==> src/rtl/lut_serial_loader_if.sv <==
// Parallel-load handshake and serial LUT pins between the upstream programmer
// and the serial-load LUT loader.
interface lut_serial_loader_if #(
  parameter int ENTRIES = 16,
  parameter int WIDTH   = 4
);
  localparam int N = ENTRIES * WIDTH;

  logic         start;
  logic [N-1:0] image;
  logic         busy;
  logic         done;
  logic         sd;
  logic         sclk;
  logic         scs_n;

  modport master (
    output start, image,
    input  busy, done, sd, sclk, scs_n
  );

  modport slave (
    input  start, image,
    output busy, done, sd, sclk, scs_n
  );
endinterface

==> src/rtl/lut_serial_loader.sv <==
// Serialises a parallel LUT image MSB first onto registered sd/sclk/scs_n pins,
// with CLK_DIV-cycle sclk phases and a CLK_DIV-cycle hold tail after the last edge.
module lut_serial_loader #(
  parameter int ENTRIES = 16,
  parameter int WIDTH   = 4,
  parameter int CLK_DIV = 1
) (
  input logic               clk,
  input logic               rst_n,
  lut_serial_loader_if.slave bus
);
  localparam int N  = ENTRIES * WIDTH;
  localparam int BW = $clog2(N + 1);
  localparam int PW = $clog2(CLK_DIV + 1);

  typedef enum logic [1:0] {IDLE, LOW, HIGH, TAIL} state_t;

  state_t       state_q, state_d;
  logic [N-1:0] shreg_q, shreg_d;
  logic [BW-1:0] bitcnt_q, bitcnt_d;
  logic [PW-1:0] phase_q, phase_d;
  logic         sd_q, sd_d;
  logic         sclk_q, sclk_d;
  logic         scs_n_q, scs_n_d;
  logic         busy_q, busy_d;
  logic         done_q, done_d;
  logic         phase_last;
  logic         last_bit;

  assign phase_last = (phase_q == PW'(CLK_DIV - 1));
  assign last_bit   = (bitcnt_q == BW'(N - 1));

  always_ff @(posedge clk) begin
    if (!rst_n) begin
      state_q  <= IDLE;
      bitcnt_q <= '0;
      phase_q  <= '0;
      sd_q     <= 1'b0;
      sclk_q   <= 1'b0;
      scs_n_q  <= 1'b1;
      busy_q   <= 1'b0;
      done_q   <= 1'b0;
    end else begin
      state_q  <= state_d;
      bitcnt_q <= bitcnt_d;
      phase_q  <= phase_d;
      sd_q     <= sd_d;
      sclk_q   <= sclk_d;
      scs_n_q  <= scs_n_d;
      busy_q   <= busy_d;
      done_q   <= done_d;
    end
    // The shift register is pure data; a fresh image is always latched on accept.
    shreg_q <= shreg_d;
  end

  always_comb begin
    state_d = state_q;
    case (state_q)
      IDLE:    if (bus.start) state_d = LOW;
      LOW:     if (phase_last) state_d = HIGH;
      HIGH:    if (phase_last) state_d = last_bit ? TAIL : LOW;
      TAIL:    if (phase_last) state_d = IDLE;
      default: state_d = IDLE;
    endcase
  end

  always_comb begin
    shreg_d  = shreg_q;
    bitcnt_d = bitcnt_q;
    phase_d  = '0;
    sd_d     = sd_q;
    sclk_d   = sclk_q;
    scs_n_d  = scs_n_q;
    busy_d   = busy_q;
    done_d   = 1'b0;
    case (state_q)
      IDLE: begin
        sd_d    = 1'b0;
        sclk_d  = 1'b0;
        scs_n_d = 1'b1;
        busy_d  = 1'b0;
        if (bus.start) begin
          shreg_d  = bus.image;
          bitcnt_d = '0;
          sd_d     = bus.image[N-1];
          scs_n_d  = 1'b0;
          busy_d   = 1'b1;
        end
      end
      LOW: begin
        if (phase_last) sclk_d = 1'b1;
        else            phase_d = phase_q + PW'(1);
      end
      HIGH: begin
        if (phase_last) begin
          shreg_d  = shreg_q << 1;
          bitcnt_d = bitcnt_q + BW'(1);
          sclk_d   = 1'b0;
          // sd only moves on the falling edge; it holds the last bit through TAIL.
          if (!last_bit) sd_d = shreg_q[N-2];
        end else begin
          phase_d = phase_q + PW'(1);
        end
      end
      TAIL: begin
        if (phase_last) begin
          scs_n_d = 1'b1;
          busy_d  = 1'b0;
          done_d  = 1'b1;
          sd_d    = 1'b0;
        end else begin
          phase_d = phase_q + PW'(1);
        end
      end
      default: begin
        sd_d    = 1'b0;
        sclk_d  = 1'b0;
        scs_n_d = 1'b1;
        busy_d  = 1'b0;
      end
    endcase
  end

  assign bus.sd    = sd_q;
  assign bus.sclk  = sclk_q;
  assign bus.scs_n = scs_n_q;
  assign bus.busy  = busy_q;
  assign bus.done  = done_q;
endmodule

==> src/flat_wrapper.sv <==
// flat-port wrapper written by rule: the top's interface ports become plain ports
module lut_serial_loader_flat 
#(
  parameter int ENTRIES = 16,
  parameter int WIDTH   = 4,
  parameter int CLK_DIV = 1
)
  (clk, rst_n, bus_start, bus_image, bus_busy, bus_done, bus_sd, bus_sclk, bus_scs_n);
  lut_serial_loader_if #(.ENTRIES(ENTRIES), .WIDTH(WIDTH)) bus_i ();
  input logic clk;
  input logic rst_n;
  input wire logic [$bits(bus_i.start)-1:0] bus_start;
  input wire logic [$bits(bus_i.image)-1:0] bus_image;
  output wire logic [$bits(bus_i.busy)-1:0] bus_busy;
  output wire logic [$bits(bus_i.done)-1:0] bus_done;
  output wire logic [$bits(bus_i.sd)-1:0] bus_sd;
  output wire logic [$bits(bus_i.sclk)-1:0] bus_sclk;
  output wire logic [$bits(bus_i.scs_n)-1:0] bus_scs_n;
  assign bus_i.start = bus_start;
  assign bus_i.image = bus_image;
  assign bus_busy = bus_i.busy;
  assign bus_done = bus_i.done;
  assign bus_sd = bus_i.sd;
  assign bus_sclk = bus_i.sclk;
  assign bus_scs_n = bus_i.scs_n;
  lut_serial_loader #(.ENTRIES(ENTRIES), .WIDTH(WIDTH), .CLK_DIV(CLK_DIV)) u_core (.clk(clk), .rst_n(rst_n), .bus(bus_i));
endmodule
==> config.mk <==
export PLATFORM = asap7
export DESIGN_NAME = lut_serial_loader_flat
export DESIGN_NICKNAME = d
export VERILOG_FILES = /design/src/rtl/lut_serial_loader_if.sv /design/src/rtl/lut_serial_loader.sv /design/src/flat_wrapper.sv
export SDC_FILE = /design/constraint.sdc
export NUM_CORES = 1
export LEC_CHECK = 0
export ABC_AREA = 1
export ABC_CLOCK_PERIOD_IN_PS = 550
export BUFFER_PORTS_ARGS = -buffer_cell BUFx2_ASAP7_75t_R
export CORE_MARGIN = 1.2
export CORE_UTILIZATION = 45
export CORNER = WC
export CTS_CLUSTER_SIZE = 40
export DETAILED_ROUTE_END_ITERATION = 7
export PLACE_DENSITY = 0.74
export SLEW_MARGIN = 5
export SYNTH_ARGS = -nofsm -noshare
export SYNTH_HDL_FRONTEND = slang
export SYNTH_SLANG_ARGS = --single-unit
export TNS_END_PERCENT = 10
==> constraint.sdc <==
# times in ps, capacitances in fF
create_clock -name clk -period 550 [get_ports clk]
set_input_delay 27.5 -clock clk [delete_from_list [all_inputs] [get_ports clk]]
set_output_delay 27.5 -clock clk [all_outputs]
set_load 2 [all_outputs]
==> asap7_excerpts/config.mk <==
# Excerpt of asap7/config.mk
# A value set with ?= is a default, which the design's own settings replace.
export DONT_USE_CELLS          = *x1p*_ASAP7* *xp*_ASAP7*
export DONT_USE_CELLS          += SDF* ICG*
export MIN_ROUTING_LAYER       ?= M2
export MIN_CLK_ROUTING_LAYER   ?= M4
export MAX_ROUTING_LAYER       ?= M7
==> asap7_excerpts/tech.lef <==
# Excerpt of asap7/lef/asap7_tech_1x_201209.lef
LAYER M1
  TYPE ROUTING ;
  DIRECTION VERTICAL ;
  PITCH 0.036 ;
  WIDTH 0.018 ;
END M1
LAYER M2
  TYPE ROUTING ;
  DIRECTION HORIZONTAL ;
  WIDTH 0.018 ;
  PITCH 0.045 0.036 ;
END M2
LAYER M3
  TYPE ROUTING ;
  DIRECTION VERTICAL ;
  PITCH 0.036 ;
  WIDTH 0.018 ;
END M3
LAYER M4
  TYPE ROUTING ;
  DIRECTION HORIZONTAL ;
  PITCH 0.048 ;
  WIDTH 0.024 ;
END M4
LAYER M5
  TYPE ROUTING ;
  DIRECTION VERTICAL ;
  PITCH 0.048 ;
  WIDTH 0.024 ;
END M5
LAYER M6
  TYPE ROUTING ;
  DIRECTION HORIZONTAL ;
  PITCH 0.064 ;
  WIDTH 0.032 ;
END M6
LAYER M7
  TYPE ROUTING ;
  DIRECTION VERTICAL ;
  PITCH 0.064 ;
  WIDTH 0.032 ;
  TYPE ROUTING ;
  DIRECTION VERTICAL ;
END M7
# Excerpt of asap7/lef/asap7sc7p5t_28_R_1x_220121a.lef
SITE asap7sc7p5t
  CLASS CORE ;
  SIZE 0.054 BY 0.270 ;
END asap7sc7p5t
==> asap7_excerpts/setRC.tcl <==
# Excerpt of asap7/setRC.tcl
# Resistance in kohm and capacitance in fF, per um of wire. Final timing uses extracted values instead.
set_layer_rc -layer M2 -resistance 4.62311E-02 -capacitance 1.84542E-01
set_layer_rc -layer M3 -resistance 3.63251E-02 -capacitance 1.53955E-01
set_layer_rc -layer M4 -resistance 2.03083E-02 -capacitance 1.89434E-01
set_layer_rc -layer M5 -resistance 1.93005E-02 -capacitance 1.71593E-01
set_layer_rc -layer M6 -resistance 1.18619E-02 -capacitance 1.76146E-01
set_layer_rc -layer M7 -resistance 1.25311E-02 -capacitance 1.47030E-01
set_wire_rc -signal -resistance 3.23151E-02 -capacitance 1.73323E-01
set_wire_rc -clock -resistance 5.13971E-02 -capacitance 1.44549E-01
==> asap7_excerpts/cells.lib <==
/* Parts of the Liberty data used for synthesis and timing (excerpt, values as in the source).
   Cells: for some kinds of gate, the type with the most total area after synthesis of the first
   run. Some cells of the worst setup path after layout of the first run are included. Delay tables
   are given for some arcs of that path, cut to the rows and columns near its slews and loads. All
   files have the units and conditions of the first. Everything else is left out. */
/* asap7/lib/NLDM/asap7sc7p5t_AO_RVT_SS_nldm_211120.lib.gz */
library (asap7sc7p5t_AO_RVT_SS_nldm_211120) {
  delay_model : table_lookup;
  capacitive_load_unit (1,ff);
  leakage_power_unit : "1pW";
  time_unit : "1ps";
  voltage_unit : "1V";
  nom_temperature : 100;
  nom_voltage : 0.63;
  operating_conditions (PVT_0P63V_100C) {
    process : 1;
    temperature : 100;
    voltage : 0.63;
  }
  lu_table_template (delay_template_7x7_x1) {
    variable_1 : input_net_transition;
    variable_2 : total_output_net_capacitance;
  }
  cell (AOI21x1_ASAP7_75t_R) {
    area : 0.11664;
    pin (Y) {
      direction : output;
      function : "(!A1 * !B) + (!A2 * !B)";
      timing () {
        related_pin : "A2";
        timing_sense : negative_unate;
        timing_type : combinational;
        cell_rise (delay_template_7x7_x1) {
          index_1 ("20, 40");
          index_2 ("0.36, 0.72, 1.44");
          values ( \
            "16.424, 18.8221, 23.4439", \
            "19.9613, 22.8421, 28.1972" \
          );
        }
      }
    }
    pin (A1) {
      direction : input;
      capacitance : 1.02945;
      rise_capacitance : 1.02081;
      fall_capacitance : 1.02945;
    }
    pin (A2) {
      direction : input;
      capacitance : 0.885352;
      rise_capacitance : 0.885352;
      fall_capacitance : 0.883103;
    }
    pin (B) {
      direction : input;
      capacitance : 1.06635;
      rise_capacitance : 1.06635;
      fall_capacitance : 1.06424;
    }
  }
  cell (AOI22x1_ASAP7_75t_R) {
    area : 0.1458;
    leakage_power () {
      value : 2312.98;
    }
    pin (Y) {
      direction : output;
      function : "(!A1 * !B1) + (!A1 * !B2) + (!A2 * !B1) + (!A2 * !B2)";
    }
    pin (A1) {
      direction : input;
      capacitance : 0.987656;
      rise_capacitance : 0.987656;
      fall_capacitance : 0.974567;
    }
    pin (A2) {
      direction : input;
      capacitance : 1.12209;
      rise_capacitance : 1.12209;
      fall_capacitance : 1.12164;
    }
    pin (B1) {
      direction : input;
      capacitance : 0.901128;
      rise_capacitance : 0.901128;
      fall_capacitance : 0.89825;
    }
    pin (B2) {
      direction : input;
      capacitance : 1.03835;
      rise_capacitance : 1.02874;
      fall_capacitance : 1.03835;
    }
  }
}
/* asap7/lib/NLDM/asap7sc7p5t_INVBUF_RVT_SS_nldm_220122.lib.gz */
library (asap7sc7p5t_INVBUF_RVT_SS_nldm_211120) {
  lu_table_template (delay_template_7x7_x1) {
    variable_1 : input_net_transition;
    variable_2 : total_output_net_capacitance;
  }
  cell (INVx4_ASAP7_75t_R) {
    area : 0.08748;
    pin (Y) {
      direction : output;
      function : "!A";
      timing () {
        related_pin : "A";
        timing_sense : negative_unate;
        timing_type : combinational;
        cell_fall (delay_template_7x7_x1) {
          index_1 ("40, 80, 160, 320");
          index_2 ("2.88, 5.76");
          values ( \
            "17.1784, 22.9865", \
            "23.169, 31.2518", \
            "31.1597, 42.3885", \
            "41.7039, 57.6585" \
          );
        }
      }
    }
    pin (A) {
      direction : input;
      capacitance : 2.17094;
      rise_capacitance : 2.17094;
      fall_capacitance : 2.16903;
    }
  }
}
/* asap7/lib/NLDM/asap7sc7p5t_OA_RVT_SS_nldm_211120.lib.gz */
library (asap7sc7p5t_OA_RVT_SS_nldm_211120) {
  cell (OAI21x1_ASAP7_75t_R) {
    area : 0.11664;
    leakage_power () {
      value : 1909.21;
    }
    pin (Y) {
      direction : output;
      function : "(!A1 * !A2) + (!B)";
    }
    pin (A1) {
      direction : input;
      capacitance : 1.02824;
      rise_capacitance : 1.02824;
      fall_capacitance : 1.01848;
    }
    pin (A2) {
      direction : input;
      capacitance : 0.874367;
      rise_capacitance : 0.874367;
      fall_capacitance : 0.872499;
    }
    pin (B) {
      direction : input;
      capacitance : 1.16756;
      rise_capacitance : 1.16664;
      fall_capacitance : 1.16756;
    }
  }
}
/* asap7/lib/NLDM/asap7sc7p5t_SEQ_RVT_SS_nldm_220123.lib */
library (asap7sc7p5t_SEQ_RVT_SS_nldm_220123) {
  lu_table_template (delay_template_7x7) {
    variable_1 : input_net_transition;
    variable_2 : total_output_net_capacitance;
  }
  cell (DFFHQNx1_ASAP7_75t_R) {
    area : 0.2916;
    leakage_power () {
      value : 3148.24;
    }
    pin (QN) {
      direction : output;
      function : "IQN";
      timing () {
        related_pin : "CLK";
        timing_sense : non_unate;
        timing_type : rising_edge;
        cell_rise (delay_template_7x7) {
          index_1 ("20, 40");
          index_2 ("2.88, 5.76, 11.52");
          values ( \
            "94.5251, 115.641, 153.635", \
            "101.323, 122.435, 160.434" \
          );
        }
      }
    }
    pin (CLK) {
      direction : input;
      capacitance : 0.446638;
      rise_capacitance : 0.446567;
      fall_capacitance : 0.446638;
    }
    pin (D) {
      direction : input;
      capacitance : 0.524726;
      rise_capacitance : 0.524726;
      fall_capacitance : 0.518657;
    }
    ff (IQN,IQNN) {
      clocked_on : "CLK";
      next_state : "!D";
    }
  }
}
/* asap7/lib/NLDM/asap7sc7p5t_SIMPLE_RVT_SS_nldm_211120.lib.gz */
library (asap7sc7p5t_SIMPLE_RVT_SS_nldm_211120) {
  lu_table_template (delay_template_7x7_x1) {
    variable_1 : input_net_transition;
    variable_2 : total_output_net_capacitance;
  }
  cell (AND3x1_ASAP7_75t_R) {
    area : 0.08748;
    leakage_power () {
      value : 1507.8;
    }
    pin (Y) {
      direction : output;
      function : "(A * B * C)";
    }
    pin (A) {
      direction : input;
      capacitance : 0.548668;
      rise_capacitance : 0.547046;
      fall_capacitance : 0.548668;
    }
    pin (B) {
      direction : input;
      capacitance : 0.511133;
      rise_capacitance : 0.511133;
      fall_capacitance : 0.501984;
    }
    pin (C) {
      direction : input;
      capacitance : 0.510343;
      rise_capacitance : 0.510343;
      fall_capacitance : 0.499426;
    }
  }
  cell (NOR2x1_ASAP7_75t_R) {
    area : 0.08748;
    leakage_power () {
      value : 1352.53;
    }
    pin (Y) {
      direction : output;
      function : "(!A * !B)";
      timing () {
        related_pin : "B";
        timing_sense : negative_unate;
        timing_type : combinational;
        cell_fall (delay_template_7x7_x1) {
          index_1 ("80, 160, 320");
          index_2 ("0.72, 1.44, 2.88");
          values ( \
            "27.8939, 35.2207, 46.3748", \
            "38.4387, 48.4326, 64.1508", \
            "53.7454, 67.3051, 89.0294" \
          );
        }
      }
    }
    pin (A) {
      direction : input;
      capacitance : 0.940205;
      rise_capacitance : 0.913092;
      fall_capacitance : 0.940205;
    }
    pin (B) {
      direction : input;
      capacitance : 0.955654;
      rise_capacitance : 0.955654;
      fall_capacitance : 0.953931;
    }
  }
}
# [After elaboration in Yosys (flattened, before gate mapping)]
# Index checks and enable logic that the tools add are counted.
[totals] reg_bits=78 in_bits=67 word_cells=57
[op_classes] add_sub_neg=2 eq_ne=9 muxes=24 n_reduce_logical=13
[ops] op="2-to-1 mux 63 bit" n=2
[ops] op="case mux 63 bit (2 select lines)" n=1
[ops] op="2-to-1 mux 7 bit" n=2
[ops] op="case mux 7 bit (2 select lines)" n=1
[ops] op="2-to-1 mux 2 bit" n=5
[ops] op="inequality test 2 bit (second input constant)" n=5
[ops] op="AND reduction 3 bit" n=3
[ops] op="2-to-1 mux 1 bit" n=8
[ops] op="case mux 2 bit (4 select lines)" n=1
[ops] op="AND reduction 4 bit" n=2
[ops] op="adder 7 x 1 -> 7 bit (second input constant)" n=1
[ops] op="equality test 7 x 6 -> 1 bit (second input constant)" n=1
[ops] op="case mux 1 bit (3 select lines)" n=2
[ops] op="nonzero test 3 bit" n=2
[ops] op="equality test 2 bit (second input constant)" n=2
[ops] op="case mux 1 bit (2 select lines)" n=2
[ops] op="AND reduction 2 bit" n=2
[ops] op="nonzero test 2 bit" n=2
[ops] op="OR reduction 3 bit" n=1
[ops] op="equality test 2 x 1 -> 1 bit (second input constant)" n=1
[ops] op="zero test 2 bit" n=1
[ops] op="adder 1 bit (second input constant)" n=1

# [Longest topological paths before layout]
# Gate-level depths: netlist of the first run.
[logic_depth] ltp_word=4 mapped_depth=7 mapped_depth_nobuf=7

# [Worst setup path before layout of the first run]
# OpenSTA, ideal clock, no wires.
[synth_timing] path_kind="reg-to-reg" startpoint="reg u_core.state_q[0]" endpoint="reg u_core.bitcnt_q[1]" arrival_time_ps=330.3 t_required_ps=521.5 slack_ps=191.2 stages_incl_launch_ff=7 n_path_buf=1 cell_sequence="DFFHQNx1 -> AND3x1 -> BUFx6f -> NOR2x1 -> INVx1 -> AO21x2 -> NOR2x2"
[synth_via] elab_chain_len=3 word_cells_on_any_way=7
[synth_lines] element="from (decl)" line="lut_serial_loader.sv:18" rtl="state_t state_q, state_d;"
[synth_lines] element="from (signal assigned)" line="lut_serial_loader.sv:44" rtl="state_q <= state_d;"
[synth_lines] element="equality test 2 bit or zero test 2 bit (tied branches)" line="lut_serial_loader.sv:77" rtl="case (state_q)"
[synth_lines] element="inequality test 2 bit (no source line) or nonzero test 2 bit (tied branches)"
[synth_lines] element="AND reduction 3 bit (no source line)"
[synth_lines] element="to (signal assigned)" line="lut_serial_loader.sv:45" rtl="bitcnt_q <= bitcnt_d;"
[synth_lines] element="to (decl)" line="lut_serial_loader.sv:20" rtl="logic [BW-1:0] bitcnt_q, bitcnt_d;"
# Parallel ways exist; a longest one is shown, timed or not.
# A chain may end at the register's enable or synchronous reset.

# [Final worst setup path of the first run]
[layout_timing] startpoint="reg u_core.state_q[0]" endpoint="reg u_core.shreg_q[55]"
[layout_via] elab_chain_len=3 word_cells_on_any_way=7
[layout_lines] element="equality test 2 bit or zero test 2 bit (tied branches)" line="lut_serial_loader.sv:77"
[layout_lines] element="inequality test 2 bit (no source line) or nonzero test 2 bit (tied branches)"
[layout_lines] element="AND reduction 3 bit (no source line)"
[layout_lines] element="to (signal assigned)" line="lut_serial_loader.sv:54" rtl="shreg_q <= shreg_d;"
[layout_lines] element="to (decl)" line="lut_serial_loader.sv:19" rtl="logic [N-1:0] shreg_q, shreg_d;"
# Parallel ways exist; a longest one is shown, timed or not.

# [Use of the excerpt's cells after synthesis of the first run]
[synth_cells_by_type] lib_cell="DFFHQNx1" n=78 area_um2=22.745
[synth_cells_by_type] lib_cell="AOI22x1" n=35 area_um2=5.103
[synth_cells_by_type] lib_cell="OAI21x1" n=42 area_um2=4.899
[synth_cells_by_type] lib_cell="AOI21x1" n=32 area_um2=3.732
[synth_cells_by_type] lib_cell="NOR2x1" n=37 area_um2=3.237
[synth_cells_by_type] lib_cell="AND3x1" n=29 area_um2=2.537
[synth_cells_by_type] lib_cell="INVx4" n=1 area_um2=0.087
[synth_cells_by_type] lib_cell="types not in the excerpt (19)" n=142 area_um2=12.743
[synth_cells_by_type] lib_cell="all cells" n=396 area_um2=55.083

# [Cell delays on the worst setup path of the routed design of the first run]
# Extracted parasitics: loads include the wires, and delays are computed at the effective capacitance, not at the whole load.
[layout_launch] path_kind="reg-to-reg" launch_clock_arrival_ps=90.7
[layout_arcs] lib_cell="DFFHQNx1" arc="CLK to QN" edge_in_out="rise to rise" input_wire_delay_ps=0.0 in_slew_ps=35.5 fanout=6 output_load_fF=8.57 cell_delay_ps=139.0 t_out_ps=229.7
[layout_arcs] lib_cell="INVx4" arc="A to Y" edge_in_out="rise to fall" input_wire_delay_ps=0.4 in_slew_ps=140.7 fanout=5 output_load_fF=4.46 cell_delay_ps=34.8 t_out_ps=264.9
[layout_arcs] lib_cell="NOR2x2" arc="B to Y" edge_in_out="fall to rise" input_wire_delay_ps=0.5 in_slew_ps=41.5 fanout=2 output_load_fF=2.62 cell_delay_ps=26.1 t_out_ps=291.5
[layout_arcs] lib_cell="BUFx5" arc="A to Y" edge_in_out="rise to rise" input_wire_delay_ps=0.1 in_slew_ps=37.7 fanout=56 output_load_fF=47.22 cell_delay_ps=85.7 t_out_ps=377.3
[layout_arcs] lib_cell="NOR2x1" arc="B to Y" edge_in_out="rise to fall" input_wire_delay_ps=27.5 in_slew_ps=178.0 fanout=1 output_load_fF=0.67 cell_delay_ps=39.4 t_out_ps=444.3
[layout_arcs] lib_cell="AO21x1" arc="B to Y" edge_in_out="fall to fall" input_wire_delay_ps=0.1 in_slew_ps=40.8 fanout=1 output_load_fF=1.00 cell_delay_ps=41.5 t_out_ps=485.8
[layout_arcs] lib_cell="AOI21x1" arc="A2 to Y" edge_in_out="fall to rise" input_wire_delay_ps=0.1 in_slew_ps=21.5 fanout=1 output_load_fF=0.67 cell_delay_ps=18.8 t_out_ps=504.7
[layout_capture] arrival_time_ps=504.7 t_required_ps=620.5 slack_ps=115.7

==> results of run 1 <==
worst register-to-register path: cells and delay by family, from the launching register on:
family                 cells  stage delay, ps
AOI/OAI and AO/OA          2              60
buffers and inverters      2             121
DFF                        1             139
and+or+nand+nor            2              94
cell families (layout without fill, tap and decap cells):
group / count (synthesis) / after routing / synth area share [%]
AO/OA/AOI/OAI: 148 / 148 / 31.4
flip-flops: 78 / 78 / 41.3
other: 1 / 1 / 0.0794
AND/OR/NAND/NOR: 89 / 89 / 15.4
buffers and inverters: 80 / 251 / 11.8
layout by cell type, fill, tap and decap left out, types with 3 or more instances in the layout:
master / synthesis / layout
AOI22x1: 35 / 35
OAI21x1: 42 / 42
BUFx4: 0 / 9
AOI21x1: 32 / 32
NOR2x1: 37 / 37
AO21x1: 33 / 33
NAND3x1: 3 / 3
AND3x1: 29 / 29
AND2x2: 5 / 5
NAND2x2: 4 / 4
NOR2x2: 4 / 4
INVx1: 50 / 50
NAND2x1: 6 / 6
BUFx2: 8 / 179
DFFHQNx1: 78 / 78
flip-flops by register name (all words and copies together) (netlist names):
signal,count
u_core.bitcnt_q,7
u_core.bus.busy,1
u_core.bus.done,1
u_core.bus.sclk,1
u_core.bus.scs_n,1
u_core.bus.sd,1
u_core.phase_q,1
u_core.shreg_q,63
u_core.state_q,2
final timing paths:
path	from	end	slack, ps	cells after the start
setup / recovery	u_core.state_q[0]	u_core.shreg_q[55]	116	6
hold / removal	rst_n	u_core.bus.sd	6	4
setup reg to reg	u_core.state_q[0]	u_core.shreg_q[55]	116	6
hold reg to reg	u_core.shreg_q[18]	u_core.shreg_q[18]	76	1
power groups by stage:
stage          Combinational (mW)  Sequential, mW  Clock, mW
6_report                   0.0888           0.186     0.0826
5_1_grt                    0.0943           0.188     0.0876
4_1_cts                    0.0892           0.186     0.0840
3_5_place_dp               0.0796           0.191          0
3_3_place_gp               0.0786           0.191          0
2_1_floorplan              0.0746           0.189          0
cell type report:
| cell class | instances | area (sq um) | share of cell area, % |
|---|---|---|---|
| Clock buffer | 12 | 1.31 | 1.92 |
| Clock inverter | 4 | 0.350 | 0.511 |
| Inverter | 52 | 2.33 | 3.41 |
| Multi-Input combinational cell | 237 | 25.8 | 37.7 |
| Sequential cell | 78 | 22.7 | 33.2 |
| Tap cell | 80 | 2.33 | 3.41 |
| Tie cell | 1 | 0.0437 | 0.0639 |
| Timing Repair Buffer | 183 | 13.6 | 19.8 |
per-layer routing:
| metal | up-vias | share of wire, % | GRT usage (%) |
|---|---|---|---|
| M7 | - | 0 | 0 |
| M6 | 0 | 0 | 0 |
| M5 | 0 | 6.1 | 3.30 |
| M4 | 58 | 7.2 | 2.04 |
| M3 | 172 | 46 | 12.8 |
| M2 | 2063 | 40 | 15.2 |
| M1 | 1661 | - | - |
stage by stage:
step                power [mW]  util [%]  std cells  area [sq um]
detailed placement       0.271      49.9        529          59.4
floorplan                0.264         -        396          55.1
CTS                      0.359      57.5        647          68.5
global placement         0.269      49.9        529          59.4
global route             0.369      57.5        647          68.5
finish                   0.357      57.5        647          68.5
==> results.ini, run 1 <==
[clock_network]
clockRootBuffer=BUFx4
numCtsBuffers=9
insertion_delay_ps=93
htree_levels=3
cts_hold_buf=102
cts_resized=0
cts_sinks=78
postCtsSetupBuffers=0
clk_pin_slew_ps=35
cts_tree=built
clk_path_buf_depth=2

[timing]
hold_viol_final=0
fin_ws_ps=116
max_freq_mhz=2300
min_period_ps=434
fin_crit_sh_pct=79.0
fin_tns_setup_ps=0
rsz0062_at_grt=false
tightest_slew_ps=179
finalMaxSlewViolations=0
hold_slack_ps=6.25
final-setup-viol-count=0
skew_ps=7.02
slew_headroom_pct=44.0

[grt]
gr-total-overflow=0
grt.total_usage_pct=6.80
grt_max_degree=57
grt_pass1_wl_mm=1.65
grt_pass1_vias=3906

[pwr]
power-per-cell-area_mw_per_mm2=5220
p_leak_nw=733
ir_drop_mv=2.46
switchingPower_uw=108
p_seq_share_pct=52.0
switching_share_pct=30.2
power_frac_comb_pct=24.9
p_int_uw=248
power_frac_clock_pct=23.1

[worst_setup_path]
crit_path_max_fanout=56
cp_num_buf_inv=2
path_delay_family=flip-flops
required_ps=620
crit_path_end_kind=register
crit_slowest_cell=DFFHQNx1
max_stage_delay_ps=139
cp.arrival_ps=505
start_kind=register
setup.worst_path.class=reg -> reg
path_cells=INVx4 > NOR2x2 > BUFx5 > NOR2x1 > AO21x1 > AOI21x1

[yosys]
async_reset_ff_share_pct=0
synthCells=396
synth_top_area_cell=DFFHQNx1
synth-seq-cells=78
synth_top_area_share_pct=41.3
netlist_top_cells_area=DFFHQNx1, AOI22x1, OAI21x1, AOI21x1, NOR2x1
syn-num-nets=463
synthesis.area_sq_um=55.1
yosysMostFrequentCell=DFFHQNx1
yosysUniqueCellTypes=26
synth_common_cells=DFFHQNx1, INVx1, OAI21x1
synth-seq-area-share_pct=41.3
synth_flop_cell=DFFHQNx1
yosysWarnings=1
synth_area_per_cell_sq_um=0.139

[die]
dieArea_sq_um=181
rows=40
die_h_um=13.5
coreArea_sq_um=119
die_w_um=13.5
start_util_pct=46.3
io_pins=72

[detailed_routing]
wl_per_cell_um=1.50
vias=3954
wl_m2_um=392
wl_m4_um=70
drtAntennaViolNets=0
routed_wl_um=969
wl_m3_um=446
first_pass_iters=3
dr.first_iter.drc_count=100
drc=0
viasPerCell=6.11

[place]
gp_routability_congestion=0.558
dp_slack_ps=115
dpl.hpwl_um=655
io_buffers=71

[run_status]
status=finished clean

[final_layout]
nets=629
num-fill-cells=571
drive_gt1_share_pct=38.4
synthToLayoutAreaGrowth_pct=24.3
diodes=0

[worst_hold_path]
hp-class=in -> reg

[flow_run]
max-cap-violations=0

(Power assumes the default switching activity.)
==> run 2: changes to the inputs <==
- ABC_CLOCK_PERIOD_IN_PS: 550 -> 440
- clock period: 550 -> 440 ps (I/O delays scaled with it)
==> run 2 against run 1 <==
Compared with the run above: sequential share of layout area shrank 0.42 points; cell area rose by 1.3%; maximum frequency is 9.2% higher; largest power group unchanged; worst hold slack worse by 0.92 ps; count of clock-buffer cells in the layout is 3 higher; combinational power increased by 26%.
==> results.ini, run 2 (synthesized netlist as in run 1, its figures left out) <==
[timing]
hold_viol_final=0  ; unchanged
final-setup-viol-count=0  ; unchanged
fin_crit_sh_pct=90.4  ; +11 points
min_period_ps=398  ; -36.6 ps
slew_headroom_pct=48.7  ; +4.6 points
fin_ws_ps=42.3  ; -73.4 ps
max_freq_mhz=2510  ; +9.2%
fin_tns_setup_ps=0  ; unchanged
rsz0062_at_grt=false
tightest_slew_ps=164  ; -14.8 ps
skew_ps=5.40  ; -1.62 ps
finalMaxSlewViolations=0  ; unchanged

[worst_setup_path]
crit_path_max_fanout=24  ; -57%
start_kind=register
required_ps=510  ; -111 ps
crit_path_end_kind=register
cp.arrival_ps=467  ; -37 ps
setup.worst_path.class=reg -> reg

[die]
rows=40  ; unchanged
io_pins=72  ; unchanged
dieArea_sq_um=181  ; unchanged
start_util_pct=46.3  ; unchanged
die_h_um=13.5  ; unchanged
coreArea_sq_um=119  ; unchanged
die_w_um=13.5  ; unchanged

[pwr]
ir_drop_mv=3.34  ; +36%
totalPowerFinal_uw=465  ; +30%
p_leak_nw=750  ; +2.3%
power-per-cell-area_mw_per_mm2=6710  ; +29%

[final_layout]
multiInputGateArea_sq_um=25.8  ; unchanged
reg.largest.list=u_core.shreg_q (63), u_core.bitcnt_q (7), u_core.state_q (2)
synthToLayoutAreaGrowth_pct=25.9
nets=636  ; +1.1%
top_register=u_core.shreg_q
final_cell_mix=BUFx2, DFFHQNx1, INVx1, OAI21x1, NOR2x1
final_area_sq_um=69.3  ; +1.3%
diodes=0  ; unchanged
largest_reg_flops=63  ; unchanged
drive_gt1_share_pct=39.2  ; +0.75 points
seq_area_sq_um=22.7  ; unchanged
num-fill-cells=585  ; +2.5%
final_common_cell=BUFx2

[detailed_routing]
wl_m3_um=487  ; +9.2%
routed_wl_mm=1.03  ; +5.9%
drtAntennaViolNets=0  ; unchanged
wl_m2_um=399  ; +1.8%
dr.first_iter.drc_count=107  ; +7.0%
drc=0  ; unchanged
wl_m4_um=73  ; +4.3%
viasPerCell=6.15  ; +0.71%
vias=4025  ; +1.8%
wl_per_cell_um=1.57  ; +4.7%
first_pass_iters=2  ; -1

[place]
dp_slack_ps=54.2  ; -61.0 ps
gp_routability_congestion=0.536  ; -3.9%
dpl.hpwl_um=666  ; +1.8%
io_buffers=71  ; unchanged
placed_cell_area_sq_um=59.5  ; +0.15%

[grt]
grt_pass1_vias=4012  ; +2.7%
gr-total-overflow=0  ; unchanged
grt_max_degree=56  ; -1.8%
grt_pass1_wl_mm=1.74  ; +5.2%
grt.total_usage_pct=7.31  ; +0.51 points

[run_status]
status=finished clean

[clock_network]
cts_sinks=78  ; unchanged
numCtsBuffers=9  ; unchanged
clk_pin_slew_ps=35  ; about the same
cts_tree=built
insertion_delay_ps=93  ; about the same
htree_levels=3  ; unchanged
clockRootBuffer=BUFx4
clk_path_buf_depth=2  ; unchanged

[worst_hold_path]
hp-class=in -> reg

[flow_run]
max-cap-violations=0  ; unchanged

## run 2: routing by layer
metal  GRT usage, %  share of wire [%]  vias to the layer above
M7                0                  0                        -
M6                0                  0                        0
M5             3.96                6.3                        0
M4             2.59                7.1                       64
M3             13.5                 47                      183
M2             16.0                 39                     2103
M1                -                  -                     1675
## run 2: what timing repair did
item,4_1_cts,5_1_grt
setup buffers,0,0
hold endpoints to repair,70,5
resized for setup,0,0
setup endpoints to repair,0,0
hold buffers,103,5
## run 2: worst max-delay path, cell delays in order (launching register included)
cell and delay [ps]:
DFFHQNx1 121, AND3x1 79, BUFx3 96, AOI22x1 44, OAI21x1 18
## run 2: worst paths after layout
path | start | to | slack (ps) | cells past startpoint
max | u_core.state_q[1] | u_core.shreg_q[3] | 42 | 4
min | bus_image[45] | u_core.shreg_q[45] | 5 | 5
max reg2reg | u_core.state_q[1] | u_core.shreg_q[3] | 42 | 4
min reg2reg | u_core.shreg_q[1] | u_core.shreg_q[1] | 76 | 1
## run 2: through the flow
stage          hold WS, ps  instances  utilization (%)
3_5_place_dp          58.9        530             50.0
3_3_place_gp          57.9        530             50.0
5_1_grt           0.000777        654             58.3
2_1_floorplan         29.8        396                -
6_report              5.34        654             58.3
4_1_cts               1.41        649             58.0
## run 2: layout make-up
class | count | share of cell area [%]
Clock inverter | 1 | 0.105
Timing Repair Buffer | 190 | 20.3
Clock buffer | 15 | 2.80
Inverter | 52 | 3.36
Sequential cell | 78 | 32.8
Tie cell | 1 | 0.0631
Multi-Input combinational cell | 237 | 37.2
Tap cell | 80 | 3.36
## run 2: report_power, final
part | total [mW] | switching (mW) | internal [mW] | leakage (nW)
Sequential | 0.232 | 0.0192 | 0.213 | 237
Clock | 0.120 | 0.0557 | 0.0646 | 35.7
Combinational | 0.112 | 0.0585 | 0.0535 | 478
Total | 0.465 | 0.133 | 0.331 | 750
==> run 3: changes to the inputs <==
- CTS_BUF_LIST: default -> BUFx4_ASAP7_75t_R BUFx8_ASAP7_75t_R BUFx16f_ASAP7_75t_R
==> run 3 against run 2 <==
Compared with the run above: non-clock buffer count is 3 lower; die area stayed put; register-to-register slack better by 2 ps; clock skew is 0.20 ps lower; cell area is 0.44% lower; count of clock-buffer cells in the layout is 1 lower; setup slack better by 1.8 ps; maximum frequency is 0.45% higher; total power is 1.2% lower.
==> results.ini, run 3 (synthesized netlist as in run 1, its figures left out) <==
[timing]
max_freq_mhz=2530  ; +0.45%
final-setup-viol-count=0  ; unchanged
skew_ps=5.20  ; -0.203 ps
fin_tns_setup_ps=0  ; unchanged
slew_headroom_pct=49.0  ; +0.34 points
fin_crit_sh_pct=90.0  ; -0.40 points
min_period_ps=396  ; -1.77 ps
tightest_slew_ps=163  ; -1.08 ps
hold_viol_final=0  ; unchanged
rsz0062_at_grt=false
finalMaxSlewViolations=0  ; unchanged

[worst_setup_path]
cp_num_buf_inv=1  ; unchanged
path_cells=AND3x1 > BUFx3 > AOI22x1 > OAI21x1
startpoint=u_core.state_q[1]
timing.rr.end=u_core.shreg_q[12]
max_stage_delay_ps=120  ; about the same
worstRegToRegCells=4  ; unchanged
required_ps=509  ; about the same
path_delay_family=flip-flops
crit_path_max_fanout=24  ; unchanged
cp.arrival_ps=465  ; -3 ps
reg2reg_from=u_core.state_q[1]
crit_slowest_cell=DFFHQNx1
start_kind=register
setup.worst_path.class=reg -> reg
r2r_setup_slack_ps=44  ; +2 ps
crit_path_end_kind=register

[place]
dpl.hpwl_um=666  ; unchanged
io_buffers=71  ; unchanged
gp_routability_congestion=0.536  ; unchanged
placed_cell_area_sq_um=59.5  ; unchanged
dp_cells=530  ; unchanged

[clock_network]
numCtsBuffers=9  ; unchanged
clockRootBuffer=BUFx4
cts_sinks=78  ; unchanged
cts_resized=0  ; unchanged
cts_tree=built
htree_levels=3  ; unchanged
clk_pin_slew_ps=35  ; about the same
clk_path_buf_depth=2  ; unchanged
insertion_delay_ps=92  ; about the same
postCtsSetupBuffers=0  ; unchanged

[final_layout]
diodes=0  ; unchanged
top_register=u_core.shreg_q
drive_gt1_share_pct=38.9  ; -0.32 points
final_cells=651  ; -0.46%
final_cell_mix=BUFx2, DFFHQNx1, INVx1, OAI21x1, NOR2x1
largest_reg_flops=63  ; unchanged
final_common_cell=BUFx2
synthToLayoutAreaGrowth_pct=25.3
nets=633  ; -0.47%
final_area_sq_um=69.0  ; -0.44%
reg.largest.list=u_core.shreg_q (63), u_core.bitcnt_q (7), u_core.state_q (2)

[die]
rows=40  ; unchanged
io_pins=72  ; unchanged
die_h_um=13.5  ; unchanged
coreArea_sq_um=119  ; unchanged
start_util_pct=46.3  ; unchanged
dieArea_sq_um=181  ; unchanged
die_w_um=13.5  ; unchanged

[worst_hold_path]
holdPathEnd=u_core.shreg_q[45]
min_from=bus_image[45]
hp-class=in -> reg
hold_depth=5  ; unchanged

[detailed_routing]
drtAntennaViolNets=0  ; unchanged
wl_per_cell_um=1.57  ; -0.22%
vias=4031  ; +0.15%
first_pass_iters=2  ; unchanged
routed_wl_mm=1.02  ; -0.68%
dr.first_iter.drc_count=94  ; -12%
drc=0  ; unchanged
viasPerCell=6.19  ; +0.61%

[grt]
grt_pass1_vias=4027  ; +0.37%
grt_max_degree=56  ; unchanged
gr-total-overflow=0  ; unchanged
grt.total_usage_pct=7.25  ; -0.065 points
grt_pass1_wl_mm=1.73  ; -0.40%

[pwr]
ir_drop_mv=3.16  ; -5.1%
power-per-cell-area_mw_per_mm2=6650  ; -0.79%
p_leak_nw=745  ; -0.66%
totalPowerFinal_uw=459  ; -1.2%

[run_status]
status=finished clean

[flow_run]
max-cap-violations=0  ; unchanged

run 3: changes by cell type in the layout (fill, tap and decap cells not counted), sizes merged:
| cell | previous run | this run |
|---|---|---|
| BUF | 205 | 201 |
| INV | 53 | 54 |
run 3: final cells by class:
class	count	area, sq um
fill	586	49.9
inverter	52	2.33
tap	80	2.33
timing repair buffer	187	13.9
clock inverter	2	0.131
tie	1	0.0437
clock buffer	14	1.79
sequential	78	22.7
multi-input combinational	237	25.8
run 3: layer usage:
layer | wire (um) | track usage (%) | vias up
M2 | 395 | 15.7 | 2109
M3 | 482 | 13.7 | 183
M6 | 0 | 0 | 0
M1 | - | - | 1669
M5 | 67 | 3.85 | 0
M4 | 74 | 2.40 | 70
M7 | 0 | 0 | -
run 3: where the power goes:
group	internal [mW]	switching [mW]	total (mW)
combinational	0.0532	0.0583	0.112
sequential	0.213	0.0192	0.232
clock	0.0601	0.0548	0.115
run 3: stage by stage:
step / worst slack (ps) / util, % / hold slack [ps]
final: 44.1 / 58.0 / 6.28
after global routing: 31.1 / 58.0 / 0.608
after CTS: 49.3 / 57.9 / 1.67
after detailed placement: 54.2 / 50.0 / 58.9
after global placement: 57.3 / 50.0 / 57.9
after floorplan: 81.2 / - / 29.8
run 3: worst max-delay path by stage:
stage / cells past startpoint / endpoint / slack [ps]
CTS: 4 / u_core.shreg_q[3] / 49
floorplan: 6 / u_core.bitcnt_q[1] / 81
global placement: 3 / u_core.shreg_q[0] / 57
global route: 4 / u_core.shreg_q[13] / 31
detailed placement: 3 / u_core.shreg_q[0] / 54
finish: 4 / u_core.shreg_q[12] / 44
run 3: what timing repair did:
action	4_1_cts	5_1_grt
setup endpoints to repair	0	0
hold buffers	103	2
endpoints found under the hold margin	70	2
run 3: worst reg2reg max path: cells and delay by family (launching register included):
kind,cells,stage delay [ps]
AO/OA/AOI/OAI,2,77
flip-flops,1,120
AND/OR/NAND/NOR,1,80
buffers and inverters,1,97
